<file path="config.mk">
export PLATFORM = asap7
export DESIGN_NAME = led_decoder_seq
export DESIGN_NICKNAME = d
export VERILOG_FILES = /design/src/rtl/led_pkg.sv /design/src/rtl/tick_prescaler.sv /design/src/rtl/led_decoder_seq.sv
export SDC_FILE = /design/constraint.sdc
export NUM_CORES = 1
export LEC_CHECK = 0
export ABC_AREA = 1
export CAP_MARGIN = 20
export CORE_ASPECT_RATIO = 1.4
export CORE_MARGIN = 3
export CORE_UTILIZATION = 55
export CORNER = WC
export CTS_CLUSTER_SIZE = 14
export DETAILED_ROUTE_END_ITERATION = 12
export DONT_BUFFER_PORTS = 1
export PLACE_DENSITY = 0.81
export SETUP_SLACK_MARGIN = 30.0
export SYNTH_ARGS = -nofsm -noshare
export SYNTH_HDL_FRONTEND = slang
export SYNTH_SLANG_ARGS = --single-unit
</file>
<file path="constraint.sdc">
# times in ps, capacitances in fF
create_clock -name clk -period 510 [get_ports clk]
set_clock_uncertainty 15 [all_clocks]
set_input_delay 51 -clock clk [delete_from_list [all_inputs] [get_ports clk]]
set_output_delay 51 -clock clk [all_outputs]
set_load 1 [all_outputs]
</file>
<file path="src/rtl/led_pkg.sv">
// Shared types and constants for the LED decoder block.
// Contents: display-mode enum, LED "all dark" constant for active-low banks.
package led_pkg;

    typedef enum logic [1:0] {
        MODE_STATIC = 2'd0,
        MODE_CHASE  = 2'd1,
        MODE_BLINK  = 2'd2,
        MODE_OFF    = 2'd3
    } mode_e;

    // Widest LED bank supported; users truncate with OUT_W'(LED_ALL_OFF).
    localparam int unsigned LED_MAX_W = 256;

    // Active-low LEDs: all ones means every LED is dark.
    localparam logic [LED_MAX_W-1:0] LED_ALL_OFF = '1;

endpackage : led_pkg

</file>
<file path="src/rtl/tick_prescaler.sv">
// Display tick prescaler: counts TICK_DIV clock cycles per tick.
// Ports:
//   clk   - rising-edge clock
//   rst_n - asynchronous active-low reset
//   clr   - synchronous clear; forces count to 0 and suppresses tick
//   en    - count enable
//   tick  - combinational pulse on the edge where the counter wraps
module tick_prescaler #(
    parameter int unsigned TICK_DIV = 4
) (
    input  logic clk,
    input  logic rst_n,
    input  logic clr,
    input  logic en,
    output logic tick
);

    localparam int unsigned CNT_W = (TICK_DIV > 1) ? $clog2(TICK_DIV) : 1;
    localparam logic [CNT_W-1:0] CNT_LAST = CNT_W'(TICK_DIV - 1);

    logic [CNT_W-1:0] cnt_q;
    logic [CNT_W-1:0] cnt_d;

    // Count register
    always_ff @(posedge clk or negedge rst_n) begin
        if (!rst_n) begin
            cnt_q <= '0;
        end else begin
            cnt_q <= cnt_d;
        end
    end

    // Next count and wrap detect; clear wins over a pending wrap
    always_comb begin
        cnt_d = cnt_q;
        tick  = 1'b0;
        if (clr) begin
            cnt_d = '0;
        end else if (en) begin
            if (cnt_q == CNT_LAST) begin
                cnt_d = '0;
                tick  = 1'b1;
            end else begin
                cnt_d = cnt_q + CNT_W'(1);
            end
        end
    end

endmodule : tick_prescaler

</file>
<file path="src/rtl/led_decoder_seq.sv">
// N-to-2^N one-hot LED decoder with enable match and timed display modes
// (static, chase, blink, off). LED outputs are registered and active-low.
// Ports:
//   clk    - rising-edge clock
//   rst_n  - asynchronous active-low reset
//   enable - block active only when equal to EN_MATCH
//   switch - selected LED index
//   mode   - 0 static, 1 chase, 2 blink, 3 off
//   dir    - chase direction: 0 up, 1 down
//   led    - registered active-low LED bank (0 = lit)
//   tick_o - registered one-cycle pulse aligned with tick-driven updates
module led_decoder_seq
    import led_pkg::*;
#(
    parameter int unsigned          SEL_W    = 3,
    parameter int unsigned          EN_W     = 3,
    parameter logic [EN_W-1:0]      EN_MATCH = EN_W'(3'b100),
    parameter int unsigned          TICK_DIV = 4
) (
    input  logic                    clk,
    input  logic                    rst_n,
    input  logic [EN_W-1:0]         enable,
    input  logic [SEL_W-1:0]        switch,
    input  logic [1:0]              mode,
    input  logic                    dir,
    output logic [(2**SEL_W)-1:0]   led,
    output logic                    tick_o
);

    localparam int unsigned OUT_W = 2 ** SEL_W;
    localparam logic [OUT_W-1:0] LEDS_OFF = OUT_W'(LED_ALL_OFF);

    // Active-low one-hot for a single lit LED
    function automatic logic [OUT_W-1:0] led_on(input logic [SEL_W-1:0] idx);
        return ~(OUT_W'(1) << idx);
    endfunction

    mode_e              mode_in;
    mode_e              mode_q;
    logic [SEL_W-1:0]   pos_q,   pos_d;
    logic               phase_q, phase_d;
    logic [OUT_W-1:0]   led_q,   led_d;
    logic               tick_q,  tick_d;
    logic               en_ok;
    logic               mode_chg;
    logic               tick;

    assign mode_in  = mode_e'(mode);
    assign en_ok    = (enable == EN_MATCH);
    assign mode_chg = (mode_in != mode_q);

    tick_prescaler #(
        .TICK_DIV (TICK_DIV)
    ) u_prescaler (
        .clk   (clk),
        .rst_n (rst_n),
        .clr   (!en_ok || mode_chg),
        .en    (en_ok),
        .tick  (tick)
    );

    // State register
    always_ff @(posedge clk or negedge rst_n) begin
        if (!rst_n) begin
            mode_q  <= MODE_STATIC;
            pos_q   <= '0;
            phase_q <= 1'b0;
            led_q   <= LEDS_OFF;
            tick_q  <= 1'b0;
        end else begin
            mode_q  <= mode_in;
            pos_q   <= pos_d;
            phase_q <= phase_d;
            led_q   <= led_d;
            tick_q  <= tick_d;
        end
    end

    // Next state: disable beats mode entry, which beats a tick
    always_comb begin
        pos_d   = pos_q;
        phase_d = phase_q;
        led_d   = led_q;
        tick_d  = 1'b0;
        if (!en_ok) begin
            phase_d = 1'b0;
            led_d   = LEDS_OFF;
        end else if (mode_chg) begin
            // Entry: every lit mode starts by showing the switch index
            pos_d   = switch;
            phase_d = 1'b0;
            led_d   = (mode_in == MODE_OFF) ? LEDS_OFF : led_on(switch);
        end else begin
            tick_d = tick;
            unique case (mode_q)
                MODE_STATIC: begin
                    led_d = led_on(switch);
                end
                MODE_CHASE: begin
                    // Wrap comes for free from SEL_W-bit modulo arithmetic
                    if (tick) begin
                        pos_d = dir ? (pos_q - SEL_W'(1)) : (pos_q + SEL_W'(1));
                    end
                    led_d = led_on(pos_d);
                end
                MODE_BLINK: begin
                    if (tick) begin
                        phase_d = !phase_q;
                    end
                    led_d = phase_d ? LEDS_OFF : led_on(switch);
                end
                MODE_OFF: begin
                    led_d = LEDS_OFF;
                end
                default: begin
                    led_d = LEDS_OFF;
                end
            endcase
        end
    end

    assign led    = led_q;
    assign tick_o = tick_q;

endmodule : led_decoder_seq

</file>
==> flow_metrics.tcl, run 1 <==
set metrics [dict create \
    outcome "completed" \
    drv_cap 0 \
    antenna_left 0 \
    leakage_nw 220.7 \
    syn2layout_area_growth_pct 19.73 \
    rr_worst_depth 10 \
    post-place-ws_ps 25.62 \
    grt_pass1_vias 1363 \
    clk_pin_slew_ps 53 \
    rows 25 \
    hp-class "input pin to flip-flop" \
    port_buffers 0 \
    whs_path_depth 4 \
    max_stage_delay_ps 121 \
    drtPass1Iterations 2 \
    relSlewSlack_pct 64.68 \
    worstPathArrival_ps 497 \
    synth.distinct_cells 26 \
    cpLargestDelayFamily "simple AND/OR/NAND/NOR gates" \
    required_ps 534 \
    initial_core_util_pct 59.54 \
    critical_path_class "flip-flop to flip-flop" \
    worst_pin_slew_ps 113.0 \
    fmax_ghz 2.115 \
    hold_end "led[4]" \
    num_vias 1494 \
    ioPinCount 20 \
    clock_path_buffers 2 \
    crit_chain "XOR2x1, NAND2x2, NOR2x2, NAND2x2, OAI21x1, NAND2x2, INVx3, NAND2x1, OAI21x1, OAI21x1" \
    layout-drive-gt1-share_pct 25.87 \
    syn_inst 161 \
    finalHoldViolations 0 \
    gp_routability_congestion 0.5086 \
    vias_per_cell 5.952 \
    design_area_um2 24.68 \
    drt_iter0_drc 35 \
    timing.rr.end "led[5]" \
    multi_input_area_um2 12.36 \
    grt_setup_unrepaired "yes" \
    cts_tree "done" \
    crit_buf_inv 1 \
    reg2reg_from "mode_q[0]" \
    die-area_um2 148.0 \
    grt.total_usage_pct 3.510 \
    finalCritPeriodShare_pct 92.71 \
    rrSetupSlack_ps 37 \
    synth_area_leaders "DFFASRHQNx1, OAI21x1, AO21x1, INVx1, NOR3x1" \
    critPathLaunchType "flip-flop" \
    dp_hpwl_um 344.7 \
    setup_slack_ps 37.19 \
    layout.nets 213 \
    syn_area_per_cell_um2 0.1280 \
    post_drt_wl_per_cell_um 1.769 \
    die_h_um 13.24 \
    seq_area_um2 6.444 \
    seq_area_frac_synth_pct 31.26 \
    yosys.area.top_type "DFFASRHQNx1" \
    cts-root-buf "BUFx2" \
    grt_max_degree 15 \
    core_um2 34.63 \
    ir_drop_mv 2.495 \
    drcViolationCount 0 \
    nFillCells 174 \
    crit_path_end_kind "flip-flop" \
    grt_pass1_wl_um 674 \
    crit_fanout 3 \
    ys_warn_count 1 \
    slowest_stage "DFFASRHQNx1" \
    die_w_um 11.17 \
    clock-sinks 17 \
    htree_levels 1 \
    grt_overflow 0 \
    p_per_area_mw_per_mm2 3647 \
    detail_route.wirelength_um 444 \
    finalSetupViolCount 0 \
    antenna_cells 0 \
    fin_crit_ps 472.8 \
    hold_ws_ps 1.463 \
    ys_async_sr_fraction_pct 100.0 \
    tns_ps 0 \
    synth_ff_type "DFFASRHQNx1" \
    p_total_uw 90.03 \
    yosysTopAreaCellShare_pct 31.26 \
    drv_slew 0 \
    dpl-instance-area_um2 22.54 \
    clkLatencyLatePin_ps 69 \
    cts_buffers 3 \
    mappedNetlistArea_um2 20.62 \
    min_from "switch[2]" \
    ys_ff_latch 17 \
]
metrics by stage:
| step | instances | util [%] |
|---|---|---|
| after CTS | 244 | 69.22 |
| after global routing | 251 | 71.28 |
| after detailed placement | 228 | 65.09 |
| after global placement | 228 | 65.09 |
| after floorplan | 177 | - |
| final | 251 | 71.28 |
cell usage in the layout, fill, tap and decap left out, types with 6 or more instances in the layout:
cell	synthesis	layout
AND3x1	6	6
AO21x1	17	17
AOI21x1	7	7
BUFx2	3	27
DFFASRHQNx1	17	17
INVx1	26	26
NAND2x1	12	12
NOR2x1	11	10
NOR3x1	7	6
OAI21x1	23	23
TIEHIx1	1	17
power by group:
part	leakage [nW]	internal (mW)	total (mW)	switching [mW]
clock network	7.07	0.0112	0.0217	0.0105
logic	169	0.0163	0.0394	0.0230
registers	44.4	0.0267	0.0289	0.00214
total	221	0.0542	0.0900	0.0356
final cells by class:
class,count,share of cell area (%)
clock buffers,4,1.713
repair buffers,26,8.269
inverters,27,4.903
well taps,50,5.907
tie cells,17,3.012
flip-flops and latches,17,26.11
multi-input cells,110,50.09
worst max path at each step:
stage | start | to | slack (ps) | cells past startpoint
2_1_floorplan | mode_q[0] | led[5] | 34 | 12
3_3_place_gp | mode_q[1] | led[7] | 35 | 10
3_5_place_dp | mode_q[1] | led[7] | 26 | 10
4_1_cts | mode_q[0] | led[7] | 31 | 8
5_1_grt | mode_q[0] | led[7] | 25 | 10
6_report | mode_q[0] | led[5] | 37 | 10
state kept, by name (all words and copies together), names as in the netlist:
| signal | cells |
|---|---|
| led | 8 |
| pos_q | 3 |
| u_prescaler.cnt_q | 2 |
| tick_o | 1 |
| phase_q | 1 |
| mode_q | 2 |
what timing repair did:
action	4_1_cts	5_1_grt
endpoints found under the setup margin	3	7
resized for setup	1	1
pin swaps	1	2
hold endpoints to repair	19	0
hold buffers	10	0
setup buffers	2	7
cells in the mapped netlist (2+ instances only):
cell type and count:
INVx1 26, OAI21x1 23, AO21x1 17, DFFASRHQNx1 17, NAND2x1 12, NOR2x1 11
AOI21x1 7, NOR3x1 7, AND3x1 6, NAND2x2 5, XOR2x2 5, AND4x1 4
AND2x2 3, BUFx2 3, OA21x2 2, OR4x1 2, XNOR2x2 2
routing by layer:
metal	up-vias	track usage, %	routed length (um)
M7	-	0	0
M6	0	0	0
M5	0	0.4780	4
M4	7	2.036	68
M3	101	7.050	216
M2	801	7.430	154
M1	585	-	-
cell families (layout without fill, tap and decap cells):
group,count (synthesis),count (layout),share of synthesized area [%]
other cells,1,17,0.2122
xor+xnor,8,8,6.294
simple gates,52,52,27.02
buf+inv,33,57,9.477
flops,17,17,31.26
compound gates,50,50,25.74
tightest hold or removal path, cell delays in order:
cell	delay [ps]
AO21x1	24
OAI21x1	13
OAI21x1	18
NAND2x1	11
(Power assumes the default switching activity.)
==> run 2, diff against run 1 <==
--- a/config.mk
+++ b/config.mk
@@ -11,6 +11,7 @@
 export CORE_MARGIN = 3
 export CORE_UTILIZATION = 55
 export CORNER = WC
+export CTS_BUF_LIST = BUFx16f_ASAP7_75t_R
 export CTS_CLUSTER_SIZE = 14
 export DETAILED_ROUTE_END_ITERATION = 12
 export DONT_BUFFER_PORTS = 1
==> run 2 against run 1 <==
  * Total power increased by 22%
  * Maximum frequency up 1.1%
  * Setup slack gained 5.2 ps
  * Sequential power increased by 1%
  * Die area stayed put
  * Cell count fell by 4.4%
  * Final area shrank 0.94%
  * Worst hold slack improved by 4.3 ps
  * Clock power is 110% higher
  * Via count decreased by 3.7%
  * Critical endpoint unchanged
  * Largest power group is now the clock network
==> flow_metrics.tcl, run 2 (synthesis results as in run 1) <==
set metrics [dict create \
    hp-class "input pin to async pin" \
    crit_buf_inv 2 \
    clkPwrFrac_pct 40.8 \
    fin_crit_ps 467.6 \
    drcViolationCount 0 \
    largest_register_ffs 8 \
    crit_path_end_kind "flip-flop" \
    drv_slew 0 \
    layout-drive-gt1-share_pct 22.63 \
    wl_m3_um 217 \
    leakage_nw 221.9 \
    crit_fanout 6 \
    p_per_area_mw_per_mm2 4507 \
    core_um2 34.63 \
    fmax_ghz 2.139 \
    max_stage_delay_ps 102 \
    die_w_um 11.17 \
    clkLatencyLatePin_ps 50 \
    num_vias 1439 \
    layout_commonest_cell "INVx1" \
    grt_pass1_vias 1316 \
    detail_route.wirelength_um 427 \
    grt_overflow 0 \
    antenna_left 0 \
    finalHoldViolations 0 \
    p_seq_share_pct 26.6 \
    drtPass1Iterations 3 \
    worstPathArrival_ps 470 \
    outcome "completed" \
    finalCritPeriodShare_pct 91.68 \
    critPathLaunchType "flip-flop" \
    layout.nets 202 \
    drv_cap 0 \
    die_h_um 13.24 \
    cts_buffers 3 \
    syn2layout_area_growth_pct 18.60 \
    clock_path_buffers 2 \
    rows 25 \
    grt_pass1_wl_um 672 \
    cpLargestDelayFamily "simple AND/OR/NAND/NOR gates" \
    intPower_uw 72.94 \
    clock-sinks 17 \
    ioPinCount 20 \
    gp_routability_congestion 0.5086 \
    die-area_um2 148.0 \
    vias_per_cell 5.996 \
    layout_common_cells "INVx1, OAI21x1, AO21x1, DFFASRHQNx1, TIEHIx1" \
    setup_slack_ps 42.42 \
    cts_tree "done" \
    p_sw_share_pct 33.62 \
    worst_pin_slew_ps 132.4 \
    grt.total_usage_pct 3.552 \
    drt_iter0_drc 26 \
    ir_drop_mv 3.421 \
    crit_chain "XOR2x2, NAND2x2, BUFx6f, NOR3x2, NAND3x1, NAND2x2, INVx3, NAND2x1, OAI21x1, OAI21x1" \
    post_drt_wl_per_cell_um 1.779 \
    grt_max_degree 18 \
    post-place-ws_ps 25.62 \
    port_buffers 0 \
    wl_m4_um 62 \
    finalSetupViolCount 0 \
    critical_path_class "flip-flop to flip-flop" \
    wl_m2_um 143 \
    initial_core_util_pct 59.54 \
    relSlewSlack_pct 58.64 \
    cts-root-buf "BUFx16f" \
    slowest_stage "DFFASRHQNx1" \
    antenna_cells 0 \
    htree_levels 1 \
    required_ps 512 \
    switching_power_uw 37.05 \
    dp_hpwl_um 344.7 \
    clk_pin_slew_ps 14 \
    power_frac_comb_pct 32.6 \
    tns_ps 0 \
    grt_setup_unrepaired "yes" \
]
-- run 2: changes by cell type in the layout (fill, tap and decap cells not counted), moves of 2 or more --
cell     previous run  this run
BUFx2              27        13
BUFx16f             0         3
INVx2               0         3
INVx1              26        24
-- run 2: power by group through the flow --
| stage | clock network [mW] | registers (mW) | logic (mW) |
|---|---|---|---|
| 2_1_floorplan | 0 | 0.0293 | 0.0311 |
| 3_3_place_gp | 0 | 0.0298 | 0.0325 |
| 3_5_place_dp | 0 | 0.0298 | 0.0330 |
| 4_1_cts | 0.0452 | 0.0293 | 0.0349 |
| 5_1_grt | 0.0464 | 0.0294 | 0.0375 |
| 6_report | 0.0450 | 0.0293 | 0.0359 |
-- run 2: layer usage --
metal	up-vias	global-route usage [%]	part of all wire (%)
M3	81	7.090	51
M5	0	0.7966	1.2
M4	10	2.118	15
M1	564	-	-
M2	784	7.244	33
M7	-	0	0
M6	0	0	0
-- run 2: timing repair --
| item | CTS | global route |
|---|---|---|
| hold buffers | 5 | 0 |
| gates resized for setup | 1 | 3 |
| pin swaps | 1 | 4 |
| endpoints found under the setup margin | 2 | 8 |
| setup buffers | 1 | 2 |
| hold endpoints to repair | 19 | 0 |
-- run 2: worst paths after layout --
check	start	endpoint	slack [ps]	depth (start not counted)
hold / removal	rst_n	mode_q[0]	6	1
max in group asynchronous	rst_n	led[2]	405	1
min in group clk	mode[0]	mode_q[0]	15	2
setup / recovery	mode_q[1]	led[5]	42	10
hold reg to reg	pos_q[1]	pos_q[1]	81	1
setup reg to reg	mode_q[1]	led[5]	42	10
-- run 2: cell type report --
| type | count | area, um^2 |
|---|---|---|
| Timing Repair Buffer | 15 | 1.181 |
| Tap cell | 50 | 1.458 |
| Tie cell | 17 | 0.7436 |
| Clock buffer | 3 | 0.9623 |
| Multi-Input combinational cell | 110 | 12.36 |
| Inverter | 27 | 1.239 |
| Sequential cell | 17 | 6.444 |
| Fill cell | 173 | 10.18 |
| Clock inverter | 1 | 0.05832 |
-- run 2: stage by stage --
step	cell area (um^2)	power [mW]	hold WS, ps	util [%]	cells
after global routing	24.45	0.1133	9.232	70.61	240
after global placement	22.54	0.06228	-2.673	65.09	228
after detailed placement	22.54	0.06280	-3.331	65.09	228
after floorplan	21.32	0.06041	-6.842	-	177
after CTS	24.06	0.1094	7.703	69.47	238
final	24.45	0.1102	5.774	70.61	240
